**src/rtl/syria_pkg.sv**
```systemverilog
// Shared constants and FSM state type for the game-state packet UART path.
package syria_pkg;
    localparam int PKT_BYTES = 22;
    localparam int PKT_W = 8 * PKT_BYTES;
    localparam int CLK_HZ = 100_000_000;
    localparam int BAUD = 115_200;
    localparam logic [7:0] HDR_BYTE = 8'hA5;

    typedef enum logic [1:0] {IDLE, START, DATA, STOP} tx_state_t;
endpackage

```
**src/rtl/uart_byte_tx.sv**
```systemverilog
// 8N1 byte serialiser with baud counter; a byte offered during the final stop
// cycle is chained straight into the next start bit with no idle gap.
module uart_byte_tx
    import syria_pkg::*;
#(
    parameter int DIVISOR = syria_pkg::CLK_HZ / syria_pkg::BAUD
) (
    input  logic       clk,
    input  logic       rst_n,
    input  logic       byte_valid,
    input  logic [7:0] byte_data,
    output logic       byte_ready,
    output logic       busy,
    output logic       stop_end,
    output logic       txd
);
    localparam int CW = (DIVISOR > 1) ? $clog2(DIVISOR) : 1;
    localparam logic [CW-1:0] CNT_LAST = CW'(DIVISOR - 1);

    tx_state_t     state_reg, state_next;
    logic [CW-1:0] baud_cnt_reg, baud_cnt_next;
    logic [2:0]    bit_idx_reg, bit_idx_next;
    logic [7:0]    shift_reg, shift_next;
    logic          txd_reg, txd_next;
    logic          bit_end;

    assign bit_end    = (baud_cnt_reg == CNT_LAST);
    assign busy       = (state_reg != IDLE);
    assign stop_end   = (state_reg == STOP) && bit_end;
    assign byte_ready = (state_reg == IDLE) || stop_end;
    assign txd        = txd_reg;

    always_ff @(posedge clk or negedge rst_n) begin
        if (!rst_n) begin
            state_reg    <= IDLE;
            baud_cnt_reg <= '0;
            bit_idx_reg  <= '0;
            shift_reg    <= '0;
            txd_reg      <= 1'b1;
        end else begin
            state_reg    <= state_next;
            baud_cnt_reg <= baud_cnt_next;
            bit_idx_reg  <= bit_idx_next;
            shift_reg    <= shift_next;
            txd_reg      <= txd_next;
        end
    end

    // txd is registered with the level of the bit being entered, so the line
    // changes on the same edge as the state.
    always_comb begin
        state_next    = state_reg;
        bit_idx_next  = bit_idx_reg;
        shift_next    = shift_reg;
        txd_next      = txd_reg;
        baud_cnt_next = (state_reg == IDLE || bit_end) ? '0 : baud_cnt_reg + CW'(1);
        case (state_reg)
            IDLE: begin
                txd_next = 1'b1;
                if (byte_valid) begin
                    state_next = START;
                    txd_next   = 1'b0;
                    shift_next = byte_data;
                end
            end
            START: begin
                if (bit_end) begin
                    state_next   = DATA;
                    bit_idx_next = '0;
                    txd_next     = shift_reg[0];
                end
            end
            DATA: begin
                if (bit_end) begin
                    shift_next = {1'b0, shift_reg[7:1]};
                    if (bit_idx_reg == 3'd7) begin
                        state_next = STOP;
                        txd_next   = 1'b1;
                    end else begin
                        bit_idx_next = bit_idx_reg + 3'd1;
                        txd_next     = shift_reg[1];
                    end
                end
            end
            STOP: begin
                if (bit_end) begin
                    if (byte_valid) begin
                        state_next = START;
                        txd_next   = 1'b0;
                        shift_next = byte_data;
                    end else begin
                        state_next = IDLE;
                        txd_next   = 1'b1;
                    end
                end
            end
            default: state_next = IDLE;
        endcase
    end
endmodule

```
**src/rtl/packet_uart_tx.sv**
```systemverilog
// Latches a game-state packet on send and streams it (optionally after a sync
// header) as back-to-back UART frames, reporting busy and a done pulse.
module packet_uart_tx #(
    parameter int         CLK_HZ    = syria_pkg::CLK_HZ,
    parameter int         BAUD      = syria_pkg::BAUD,
    parameter int         PKT_BYTES = syria_pkg::PKT_BYTES,
    parameter int         HDR_EN    = 1,
    parameter logic [7:0] HDR_BYTE  = syria_pkg::HDR_BYTE
) (
    input  logic                   clk,
    input  logic                   rst_n,
    input  logic [8*PKT_BYTES-1:0] packet,
    input  logic                   send,
    output logic                   busy,
    output logic                   done,
    output logic                   TxD
);
    localparam int DIVISOR   = CLK_HZ / BAUD;
    localparam int PKT_W     = 8 * PKT_BYTES;
    localparam int NUM_BYTES = PKT_BYTES + ((HDR_EN != 0) ? 1 : 0);
    localparam int IW        = $clog2(PKT_BYTES + 1);
    localparam logic [IW-1:0] LAST_IDX = IW'(NUM_BYTES - 1);

    logic [PKT_W-1:0] pkt_buf_reg;
    logic [IW-1:0]    byte_idx_reg;
    logic             done_reg;
    logic             byte_valid, byte_ready, stop_end, last_byte, load;
    logic [7:0]       byte_data;

    uart_byte_tx #(.DIVISOR(DIVISOR)) u_byte_tx (
        .clk        (clk),
        .rst_n      (rst_n),
        .byte_valid (byte_valid),
        .byte_data  (byte_data),
        .byte_ready (byte_ready),
        .busy       (busy),
        .stop_end   (stop_end),
        .txd        (TxD)
    );

    // While idle the first byte comes straight from the port; afterwards the
    // latched buffer is shifted so its top byte is always the next payload byte.
    always_comb begin
        last_byte = (byte_idx_reg == LAST_IDX);
        if (!busy) begin
            byte_valid = send;
            byte_data  = (HDR_EN != 0) ? HDR_BYTE : packet[PKT_W-1 -: 8];
        end else begin
            byte_valid = stop_end && !last_byte;
            byte_data  = pkt_buf_reg[PKT_W-1 -: 8];
        end
        load = byte_valid && byte_ready;
    end

    always_ff @(posedge clk or negedge rst_n) begin
        if (!rst_n) begin
            pkt_buf_reg  <= '0;
            byte_idx_reg <= '0;
            done_reg     <= 1'b0;
        end else begin
            done_reg <= stop_end && last_byte;
            if (load) begin
                if (!busy) begin
                    pkt_buf_reg  <= (HDR_EN != 0) ? packet : {packet[PKT_W-9:0], 8'h00};
                    byte_idx_reg <= '0;
                end else begin
                    pkt_buf_reg  <= {pkt_buf_reg[PKT_W-9:0], 8'h00};
                    byte_idx_reg <= byte_idx_reg + IW'(1);
                end
            end
        end
    end

    assign done = done_reg;
endmodule

```
**config.mk**
```make
export PLATFORM = asap7
export DESIGN_NAME = packet_uart_tx
export DESIGN_NICKNAME = d
export VERILOG_FILES = /design/src/rtl/syria_pkg.sv /design/src/rtl/uart_byte_tx.sv /design/src/rtl/packet_uart_tx.sv
export SDC_FILE = /design/constraint.sdc
export NUM_CORES = 1
export LEC_CHECK = 0
export ABC_CLOCK_PERIOD_IN_PS = 500
export BUFFER_PORTS_ARGS = -buffer_cell BUFx4_ASAP7_75t_R
export CORE_MARGIN = 1.5
export CORE_UTILIZATION = 40
export CORNER = WC
export CTS_CLUSTER_SIZE = 20
export DETAILED_ROUTE_END_ITERATION = 6
export PLACE_DENSITY_LB_ADDON = 0.05
export SYNTH_ARGS = -nofsm -noshare
export SYNTH_HDL_FRONTEND = slang
export SYNTH_SLANG_ARGS = --single-unit
```
**constraint.sdc**
```tcl
# times in ps, capacitances in fF
create_clock -name clk -period 500 [get_ports clk]
set_input_delay 100 -clock clk [delete_from_list [all_inputs] [get_ports clk]]
set_output_delay 100 -clock clk [all_outputs]
set_load 3 [all_outputs]
```
### Yosys cells after proc, flatten, opt, wreduce, memory -nomap -nowiden

Index checks and enable logic that the tools add are counted.

| operators by class | value |
|---|---|
| reduce and logical (&&, ||, !) cells | 15 |
| equal/unequal tests | 12 |
| muxes and demuxes | 26 |
| $add $sub $neg | 3 |

Operators by type and width:

| cell | number |
|---|---|
| 176-bit 2-to-1 mux | 1 |
| 8-bit 2-to-1 mux | 4 |
| 8-bit one-hot mux with 3 select lines | 1 |
| 10-bit by 1-bit adder with 10-bit output, second input constant | 1 |
| 10-bit == test, second input constant | 1 |
| 10-bit 2-to-1 mux | 1 |
| 2-bit 2-to-1 mux | 5 |
| 3-bit 2-to-1 mux | 3 |
| 2-bit by 1-bit inequality test with 1-bit output, second input constant | 4 |
| 2-bit one-hot mux with 4 select lines | 1 |
| 1-bit 2-to-1 mux | 7 |
| 3-bit one-hot mux with 2 select lines | 1 |
| 3-bit AND reduction | 2 |
| 5-bit by 1-bit adder with 5-bit output, second input constant | 1 |
| 5-bit == test, second input constant | 1 |
| 5-bit 2-to-1 mux | 1 |
| 5-bit AND reduction | 1 |
| 2-bit == test, second input constant | 2 |
| 1-bit logical AND | 4 |
| 2-bit inequality test, second input constant | 2 |
| 1-bit one-hot mux with 4 select lines | 1 |
| 4-bit AND reduction | 1 |
| 2-bit nonzero test | 2 |
| 3-bit by 1-bit adder with 3-bit output, second input constant | 1 |
| other kinds (6) | 7 |

| word-level totals | value |
|---|---|
| word-level logic and storage cells | 64 |
| output and inout bits | 3 |
| input port bits | 179 |
| register bits after elaboration | 206 |

### Logic depth before layout (Yosys ltp)

Gate-level depths: netlist (run 1).

| logic depth | value |
|---|---|
| depth after elaboration | 7 |
| mapped depth | 8 |
| gate-level depth less buffers | 6 |

### Hierarchy

From an unflattened synthesis (run 1), not the netlist that was laid out.

| unflattened totals | value |
|---|---|
| cells, all modules | 994 |
| area total of the unflattened synthesis | 163.383 µm² |

Modules (own cells, without submodules):

| module | times used | area each (µm²) | sequential area each (µm²) | cells an instance |
|---|---|---|---|---|
| packet_uart_tx | 1 | 142.738 | 68.993 | 842 |
| uart_byte_tx | 1 | 20.645 | 9.098 | 152 |

### Worst setup path before layout (run 1)

Ideal clock, no wire load.

| timing | value |
|---|---|
| path kind | reg2reg |
| start point | reg byte_idx_reg[0] |
| end point | reg pkt_buf_reg[143] |
| data arrival time | 417.8 ps |
| buffers on the path | 2 |
| slack | 44.4 ps |
| period minus slack after synthesis | 455.6 ps |
| cell stages (with the launch flop) | 8 |
| data required time | 462.2 ps |
| library setup time | 37.8 ps |
| path through | DFFASRHQNx1 > INVx1 > OR5x1 > AND5x2 > BUFx2 > BUFx3 > OA21x2 > AOI21x1 |

| between the ends | value |
|---|---|
| word-level cells in the longest chain between the ends | 5 |

RTL lines:

| element | RTL line | source |
|---|---|---|
| from (decl) | packet_uart_tx.sv:25 | `logic [IW-1:0] byte_idx_reg;` |
| from (signal assigned) | packet_uart_tx.sv:68 | `byte_idx_reg <= byte_idx_reg + IW'(1);` |
| 5-bit == test | packet_uart_tx.sv:44 | `last_byte = (byte_idx_reg == LAST_IDX);` |
| 1-bit logical NOT | packet_uart_tx.sv:49 | `byte_valid = stop_end && !last_byte;` |
| 1-bit logical AND | packet_uart_tx.sv:49 |  |
| 1-bit 2-to-1 mux | packet_uart_tx.sv:45 | `if (!busy) begin` |
| 1-bit logical AND | packet_uart_tx.sv:52 | `load = byte_valid && byte_ready;` |
| to (signal assigned) | packet_uart_tx.sv:64 | `pkt_buf_reg <= (HDR_EN != 0) ? packet : {packet[PKT_W-9:0], 8'h00};` |
| to (signal assigned) | packet_uart_tx.sv:67 | `pkt_buf_reg <= {pkt_buf_reg[PKT_W-9:0], 8'h00};` |
| to (decl) | packet_uart_tx.sv:24 | `logic [PKT_W-1:0] pkt_buf_reg;` |

Every way passes these cells.
A chain may end at the register's enable or synchronous reset.

### Final worst setup path (run 1)

| timing | value |
|---|---|
| start point | reg byte_idx_reg[3] |
| end point | reg pkt_buf_reg[41] |

The elaborated chain is that of the path after synthesis.

==> results.py, run 1 <==
metrics = {
    "clock_network": {
        "clock_latency_ps": 146,
        "cts_max_path_buffers": 3,
        "cts.sinks": 206,
        "cts_tree": "built",
        "numCtsBuffers": 27,
        "cts_root_buffer": "BUFx4",
        "path_clk_slew_ps": 23,
        "htree_levels": 1,
    },
    "drt": {
        "drc": 0,
        "wl_per_cell_um": 2.27,
        "viasPerCell": 7.13,
        "top_layer": "M5",
        "dr_wl_m3_mm": 1.80,
        "drt-initial-drc-count": 345,
        "totalWireLength_mm": 3.82,
        "num_vias": 12000,
        "wl_m4_um": 283,
        "m2Wirelength_mm": 1.56,
        "drtPass1Iterations": 4,
        "ant_nets": 0,
    },
    "synth": {
        "yosysTopAreaCell": "DFFASRHQNx1",
        "netlist_instances": 1144,
        "ys_types": 29,
        "synth_warnings": 1,
        "seq_area_frac_synth_pct": 46.8,
        "netlist_area_um2": 167,
        "yosys_most_used_dff": "DFFASRHQNx1",
        "syn_area_per_cell_um2": 0.146,
        "yosys-top-cells-count": "DFFASRHQNx1 (206), AO21x1 (184), OA21x2 (175), AOI21x1 (172), NOR2x1 (172)",
        "synthTopCellsByArea": "DFFASRHQNx1 (47%), AOI21x1 (12%), OA21x2 (11%)",
        "async_flop_share_pct": 100,
        "synth.top_cell.area_share_pct": 46.8,
        "synth-seq-cells": 206,
        "yosysMostFrequentCell": "DFFASRHQNx1",
    },
    "floorplanning": {
        "chipHeight_um": 23.4,
        "pin_count": 182,
        "core_um2": 413,
        "initial_utilization_pct": 40.4,
        "die_area_um2": 549,
        "die_w_um": 23.4,
        "row_count": 75,
    },
    "placement": {
        "port_buffers": 181,
        "dp_hpwl_mm": 2.59,
        "place_area_um2": 197,
        "place.gp.congestion": 0.542,
        "dp_cells": 1628,
    },
    "layout": {
        "final_nets": 1693,
        "finalNonFillerCells": 1683,
        "syn_to_final_growth_pct": 22.9,
        "final_area_um2": 205,
        "largest_register_ffs": 176,
        "diodes": 0,
        "drive_above_1_share_pct": 31.6,
    },
    "critical_path": {
        "required_ps": 608,
        "arrival_ps": 599,
        "critPathCaptureType": "flip-flop",
        "path_class": "flip-flop to flip-flop",
        "setup.worst_path.start_class": "flip-flop",
        "cp_max_fo": 36,
    },
    "power_and_ir_drop": {
        "p_leak_nw": 2140,
        "powerDensity_nw_per_um2": 9190,
        "ir_worst_vdd_mv": 2.60,
        "power.total_mw": 1.88,
    },
    "grt": {
        "grt_pass1_wl_mm": 5.99,
        "grt_pass1_vias": 11100,
        "overflow": 0,
        "track_usage_pct": 8.12,
        "grt_max_degree": 106,
    },
    "timing": {
        "worstMarginPinSlew_ps": 206,
        "hold_violations": 0,
        "slew_viol_final": 0,
        "maxSlewHeadroom_pct": 35.6,
        "finalClockSkew_ps": 12.4,
        "max_freq_ghz": 2.04,
        "fin_crit_sh_pct": 98.2,
        "grt_setup_unrepaired": "yes",
        "finalSetupViolations": 0,
        "layout_min_cycle_time_ps": 491,
    },
    "status": {
        "status": "complete, no violations",
    },
    "worst_hold_path": {
        "hp-class": "primary input to flip-flop",
    },
    "flow_run": {
        "drv_cap": 0,
    },
}
## area by class of cell
cell class	count	area, um^2
tap	150	4.37
sequential	206	78.1
fill	2213	208
clock inverter	2	0.146
timing repair buffer	240	25.7
tie	206	9.01
inverter	30	1.39
multi-input combinational	803	79.6
clock buffer	46	6.87
## worst paths after layout
kind                       slack (ps)  cells after the start                endpoint                    from
min                                16                      3          pkt_buf_reg[5]               packet[5]
max                                 9                      7         pkt_buf_reg[41]         byte_idx_reg[3]
max reg2reg                         9                      7         pkt_buf_reg[41]         byte_idx_reg[3]
min reg2reg                        81                      1  u_byte_tx.shift_reg[2]  u_byte_tx.shift_reg[2]
max in group asynchronous         330                      4        pkt_buf_reg[113]                   rst_n
min in group asynchronous          18                      3          pkt_buf_reg[3]                   rst_n
## repair_timing
| item | 4_1_cts | 5_1_grt |
|---|---|---|
| setup buffers | 3 | 0 |
| endpoints found under the setup margin | 1 | 120 |
| cloned | 0 | 1 |
| resized for setup | 7 | 8 |
| pin swaps | 1 | 1 |
| hold buffers | 3 | 0 |
| endpoints found under the hold margin | 61 | 0 |
## cells in the final DEF (no fill, tap or decap), drive strengths merged, types with 2 or more instances in the layout
cell type,instances
OR5,5
OAI21,10
AND3,22
OR2,3
AO221,4
AND5,3
AND2,8
TIEHI,206
AOI22,2
DFFASRHQN,206
AND4,9
OA21,175
NAND2,9
OA211,2
INV,32
AO21,184
AOI21,172
OR4,3
XNOR2,2
OR3,15
BUF,286
NOR2,173
## through the flow
step / hold WS [ps] / TNS, ps / util, % / worst slack [ps]
after floorplan: 57.2 / 0 / - / 44.4
after global placement: 80.8 / 0 / 47.6 / 21.1
after detailed placement: 81.8 / 0 / 47.6 / 18.8
after CTS: 7.89 / 0 / 49.5 / 4.94
after global routing: 0.415 / -7.27 / 49.6 / -1.78
final: 15.7 / 0 / 49.6 / 9.07
## kinds of logic after synthesis
family	Yosys count	share of synthesized area (%)
xor gates and xnor gates	3	0.288
and+or+nand+nor	250	13.5
DFF	206	46.8
buffers and inverters	134	5.56
AOI/OAI and AO/OA	550	33.8
other	1	0.0262
## routing by layer
metal | up-vias | track usage, %
M5 | 0 | 2.12
M1 | 4496 | -
M6 | 0 | 0
M3 | 586 | 15.6
M4 | 143 | 2.17
M2 | 6777 | 20.0
M7 | - | 0
## power by group
part | total [mW] | internal [mW] | switching, mW | leakage, nW
registers | 0.731 | 0.616 | 0.115 | 542
clock network | 0.341 | 0.201 | 0.140 | 127
logic | 0.812 | 0.387 | 0.424 | 1470
## critical path, cell delays in order (launching register included)
cell and delay, ps:
DFFASRHQNx1 88, INVx1 29, OR5x1 85, AND5x2 59, BUFx6f 54, BUFx6f 60, OA21x2 46, AOI21x1 19
(Power assumes the default switching activity.)
==> run 2: changes to the inputs <==
--- a/config.mk
+++ b/config.mk
@@ -12,6 +12,7 @@
 export CORNER = WC
 export CTS_CLUSTER_SIZE = 20
 export DETAILED_ROUTE_END_ITERATION = 6
+export GPL_TIMING_DRIVEN = 0
 export PLACE_DENSITY_LB_ADDON = 0.05
 export SYNTH_ARGS = -nofsm -noshare
 export SYNTH_HDL_FRONTEND = slang
==> run 2 against run 1 <==
- first-iteration DRC count shrank 50%
- core utilization grew 1.1 points
- setup slack gained 0.59 ps
- cell count grew 4.1%
- global-route usage grew 0.45 points
- sequential cell count is the same
- count of clock-buffer cells in the layout grew 2
- cell area grew 2.2%
==> results.py, run 2 (synthesized netlist as in run 1, its figures left out) <==
metrics = {
    "floorplanning": {
        "initial_utilization_pct": 40.4,
        "die_area_um2": 549,
        "pin_count": 182,
        "row_count": 75,
        "chipHeight_um": 23.4,
        "die_w_um": 23.4,
        "core_um2": 413,
    },
    "grt": {
        "track_usage_pct": 8.57,
        "grt_max_degree": 82,
        "overflow": 0,
        "grt_pass1_vias": 11300,
        "grt_pass1_wl_mm": 6.21,
    },
    "critical_path": {
        "cp_max_fo": 10,
        "setup.worst_path.start_class": "flip-flop",
        "critPathCaptureType": "flip-flop",
        "required_ps": 609,
        "path_class": "flip-flop to flip-flop",
        "r2r-start": "byte_idx_reg[2]",
        "arrival_ps": 600,
        "timing.critical_path.from": "byte_idx_reg[2]",
    },
    "placement": {
        "dp_hpwl_mm": 2.96,
        "dp_cells": 1683,
        "place_area_um2": 200,
        "port_buffers": 181,
        "place.gp.congestion": 0.537,
    },
    "layout": {
        "multi_input_area_um2": 79.5,
        "syn_to_final_growth_pct": 25.6,
        "finalNonFillerCells": 1752,
        "fillers": 2291,
        "largest_register_ffs": 176,
        "drive_above_1_share_pct": 34.6,
        "final-seq-area_um2": 78.1,
        "final_area_um2": 210,
        "diodes": 0,
        "layout_common_cells": "DFFASRHQNx1 (206), TIEHIx1 (206), AO21x1 (184)",
        "final_nets": 1761,
    },
    "clock_network": {
        "clock_latency_ps": 147,
        "cts.sinks": 206,
        "htree_levels": 1,
        "path_clk_slew_ps": 23,
        "cts_max_path_buffers": 3,
        "cts_root_buffer": "BUFx4",
        "cts_tree": "built",
        "numCtsBuffers": 28,
    },
    "power_and_ir_drop": {
        "power.internal_mw": 1.23,
        "seq_power_share_pct": 37.8,
        "ir_worst_vdd_mv": 2.67,
        "powerDensity_nw_per_um2": 9220,
        "p_switching_mw": 0.701,
        "comb_power_share_pct": 43.6,
        "power.share.clock_pct": 18.5,
        "swShare_pct": 36.3,
        "p_leak_nw": 2190,
    },
    "timing": {
        "hold_violations": 0,
        "finalSetupViolations": 0,
        "grt_setup_unrepaired": "yes",
        "fin_crit_sh_pct": 98.1,
        "max_freq_ghz": 2.04,
        "finalClockSkew_ps": 11.8,
        "slew_viol_final": 0,
        "worstMarginPinSlew_ps": 159,
        "layout_min_cycle_time_ps": 490,
        "maxSlewHeadroom_pct": 50.3,
    },
    "status": {
        "status": "complete, no violations",
    },
    "drt": {
        "wl_per_cell_um": 2.29,
        "viasPerCell": 7.00,
        "m2Wirelength_mm": 1.66,
        "drt-initial-drc-count": 173,
        "wl_m4_um": 288,
        "drc": 0,
        "dr_wl_m3_mm": 1.89,
        "totalWireLength_mm": 4.01,
        "num_vias": 12300,
        "drtPass1Iterations": 3,
        "ant_nets": 0,
    },
    "worst_hold_path": {
        "hp-class": "primary input to flip-flop",
        "min_from": "packet[6]",
    },
    "flow_run": {
        "drv_cap": 0,
    },
}
[run 2: changes by cell type in the layout (fill, tap and decap cells not counted), moves of 3 or more]
cell	previous run	this run
BUFx6f	20	2
BUFx24	0	3
BUFx12f	3	0
BUFx3	7	25
BUFx5	6	0
BUFx4f	0	3
BUFx2	31	102
[run 2: path summary, 6_finish.rpt]
check,to,slack [ps],cells past startpoint
worst max register to register,pkt_buf_reg[71],10,6
worst max-delay path,pkt_buf_reg[71],10,6
max in group asynchronous,pkt_buf_reg[109],322,5
worst min register to register,pkt_buf_reg[156],82,1
worst min-delay path,pkt_buf_reg[6],15,3
min in group asynchronous,pkt_buf_reg[27],28,4
[run 2: cell type report]
cell class                 instances  area share, %
tap                              150           2.09
inverter                          30          0.640
multi-input combinational        803           38.0
buffer                           103           3.87
tie                              206           4.30
sequential                       206           37.3
timing repair buffer             204           10.2
clock buffer                      48           3.51
clock inverter                     2          0.188
[run 2: power by group through the flow]
stage	clock network, mW	registers (mW)	logic, mW
finish	0.358	0.732	0.843
global route	0.380	0.743	0.893
CTS	0.364	0.733	0.845
detailed placement	0	0.742	0.835
global placement	0	0.743	0.828
floorplan	0	0.721	0.693
[run 2: worst max-delay path, cell delays in order, from the launching register on]
cell and delay [ps]:
DFFASRHQNx1 120, OR5x1 94, AND5x2 69, BUFx3 49
BUFx2 52, OA21x2 47, AOI21x1 18
[run 2: what timing repair did]
item / 4_1_cts / 5_1_grt
hold buffers: 1 / 3
endpoints found under the hold margin: 79 / 12
gates resized for setup: 7 / 7
setup buffers: 10 / 6
pin swaps: 2 / 4
setup endpoints to repair: 163 / 170
[run 2: metal layers]
layer / track usage (%) / part of all wire (%) / up-vias
M1: - / - / 4633
M2: 21.4 / 41 / 6925
M3: 16.5 / 47 / 566
M4: 2.11 / 7.2 / 143
M5: 2.14 / 4.3 / 0
M6: 0 / 0 / 0
M7: 0 / 0 / -
[run 2: stage by stage]
stage / hold slack (ps) / power, mW / util (%) / setup WS [ps] / TNS [ps]
after floorplan: 57.2 / 1.41 / - / 44.4 / 0
after global placement: 80.8 / 1.57 / 48.1 / -63.0 / -2333
after detailed placement: 82.0 / 1.58 / 48.4 / -19.6 / -2307
after CTS: 0.589 / 1.94 / 50.5 / 0.490 / 0
after global routing: 1.28 / 2.01 / 50.7 / -9.07 / -384
final: 14.8 / 1.93 / 50.7 / 9.66 / 0
==> run 3: changes to the inputs <==
--- a/config.mk
+++ b/config.mk
@@ -12,7 +12,7 @@
 export CORNER = WC
 export CTS_CLUSTER_SIZE = 20
 export DETAILED_ROUTE_END_ITERATION = 6
-export GPL_TIMING_DRIVEN = 0
+export MAX_ROUTING_LAYER = M5
 export PLACE_DENSITY_LB_ADDON = 0.05
 export SYNTH_ARGS = -nofsm -noshare
 export SYNTH_HDL_FRONTEND = slang
==> constraint.sdc (replaced) <==
# times in ps, capacitances in fF
create_clock -name clk -period 500 [get_ports clk]
set_input_delay 100 -clock clk [delete_from_list [all_inputs] [get_ports clk]]
set_output_delay 100 -clock clk [all_outputs]
set_load 1 [all_outputs]
==> run 3 against run 2 <==
- setup slack improved by 4.0 ps
- cell count down 3.0%
- register-to-register slack improved by 4 ps
- via count decreased by 3.7%
- clock power fell by 6.1%
- clock skew grew 2.2 ps
- die area stayed put
- critical path type unchanged
- largest power group unchanged
- highest routed layer unchanged
==> results.py, run 3 (synthesized netlist as in run 1, its figures left out) <==
metrics = {
    "status": {
        "status": "complete, no violations",
    },
    "critical_path": {
        "path_class": "flip-flop to flip-flop",
        "crit_family": "buffers and inverters",
        "critPathCaptureType": "flip-flop",
        "setup.worst_path.start_class": "flip-flop",
        "cpMaxStageDelayCell": "DFFASRHQNx1",
        "cp_max_fo": 48,
        "reg2reg_depth": 8,
        "crit_cells": 8,
        "required_ps": 607,
        "slowest_delay_ps": 98,
        "crit_buf_inv": 3,
        "arrival_ps": 593,
        "cp_cell_sequence": "AND2x4 > INVx8 > BUFx3 > BUFx6f > NOR2x1 > AO21x1 > OA21x2 > AOI21x1",
    },
    "clock_network": {
        "cts.sinks": 206,
        "path_clk_slew_ps": 23,
        "htree_levels": 1,
        "clock_latency_ps": 147,
        "cts_root_buffer": "BUFx4",
        "cts_max_path_buffers": 3,
        "cts_tree": "built",
        "numCtsBuffers": 27,
    },
    "floorplanning": {
        "chipHeight_um": 23.4,
        "core_um2": 413,
        "die_area_um2": 549,
        "pin_count": 182,
        "initial_utilization_pct": 40.4,
        "row_count": 75,
        "die_w_um": 23.4,
    },
    "grt": {
        "grt_pass1_vias": 11200,
        "grt_max_degree": 67,
        "grt.busiest_layer": "M2",
        "grt_pass1_wl_mm": 5.99,
        "track_usage_pct": 10.6,
        "grt_use_m4_pct": 1.84,
        "grtUsagem3_pct": 15.6,
        "use_m2_pct": 20.2,
        "overflow": 0,
    },
    "flow_run": {
        "drv_cap": 0,
    },
    "drt": {
        "wl_per_cell_um": 2.22,
        "totalWireLength_mm": 3.78,
        "drt-initial-drc-count": 337,
        "ant_nets": 0,
        "drtPass1Iterations": 3,
        "num_vias": 11800,
        "viasPerCell": 6.95,
        "drc": 0,
    },
    "layout": {
        "syn_to_final_growth_pct": 23.5,
        "diodes": 0,
        "final_nets": 1710,
        "fillers": 2275,
        "largest_register_ffs": 176,
        "drive_above_1_share_pct": 32.3,
        "postLayoutCoreUtil_pct": 49.9,
        "layout_common_cells": "DFFASRHQNx1 (206), TIEHIx1 (206), AO21x1 (184)",
        "finalNonFillerCells": 1699,
    },
    "timing": {
        "grt_setup_unrepaired": "yes",
        "finalSetupViolations": 0,
        "layout_min_cycle_time_ps": 486,
        "finalClockSkew_ps": 14.0,
        "max_freq_ghz": 2.06,
        "maxSlewHeadroom_pct": 42.0,
        "hold_violations": 0,
        "fin_crit_sh_pct": 97.3,
        "slew_viol_final": 0,
        "setup_tns_ps": 0,
        "worstMarginPinSlew_ps": 186,
    },
    "worst_hold_path": {
        "hp-class": "primary input to flip-flop",
        "hold_depth": 3,
    },
    "placement": {
        "port_buffers": 181,
        "dp_hpwl_mm": 2.61,
        "place.gp.congestion": 0.598,
        "dp_cells": 1631,
    },
    "power_and_ir_drop": {
        "p_leak_nw": 2140,
        "powerDensity_nw_per_um2": 9190,
        "ir_worst_vdd_mv": 2.93,
    },
}
==> run 3: cell type report <==
cell class	count	area, um^2	share of cell area, %
multi-input combinational	803	79.5	38.6
sequential	206	78.1	37.9
timing repair buffer	257	26.8	13.0
tie	206	9.01	4.37
clock buffer	45	6.75	3.28
tap	150	4.37	2.12
inverter	30	1.41	0.686
clock inverter	2	0.146	0.0707
==> run 3: power by group <==
group | switching, mW | internal (mW)
combinational | 0.426 | 0.398
sequential | 0.115 | 0.616
clock | 0.137 | 0.198
==> run 3: routing by layer <==
metal  vias up  routed length (um)
M7           -                   0
M6           0                   0
M5           0                 163
M4         135                 241
M3         498                1780
M2        6652                1590
M1        4529                   -
==> run 3: stage by stage <==
stage / power, mW / setup WS [ps] / area, um^2 / hold WS, ps
final: 1.89 / 13.7 / 206 / 15.0
after floorplan: 1.41 / 44.4 / 176 / 57.2
after global placement: 1.54 / 27.6 / 197 / 81.6
after detailed placement: 1.54 / 24.0 / 197 / 81.5
after CTS: 1.89 / 7.70 / 205 / 1.07
after global routing: 1.98 / -4.00 / 206 / 0.0764
==> run 3: what timing repair did <==
| item | in CTS | in global routing |
|---|---|---|
| hold endpoints to repair | 63 | 24 |
| gates cloned | 1 | 0 |
| setup buffers | 3 | 11 |
| pin swaps | 1 | 1 |
| hold buffers | 3 | 3 |
| setup endpoints to repair | 1 | 90 |
==> run 3: path summary, 6_finish.rpt <==
| check | startpoint | endpoint | slack [ps] |
|---|---|---|---|
| max | u_byte_tx.state_reg[1] | pkt_buf_reg[123] | 14 |
| min | packet[6] | pkt_buf_reg[6] | 15 |
| max reg2reg | u_byte_tx.state_reg[1] | pkt_buf_reg[123] | 14 |
| min reg2reg | u_byte_tx.shift_reg[0] | u_byte_tx.shift_reg[0] | 82 |
| max in group asynchronous | rst_n | u_byte_tx.bit_idx_reg[1] | 332 |
| min in group asynchronous | rst_n | pkt_buf_reg[166] | 30 |
==> run 3: worst reg2reg max path, stage delays in order, from the launching register on <==
cell	delay (ps)
DFFASRHQNx1	98
AND2x4	47
INVx8	15
BUFx3	63
BUFx6f	81
NOR2x1	57
AO21x1	39
OA21x2	28
AOI21x1	18
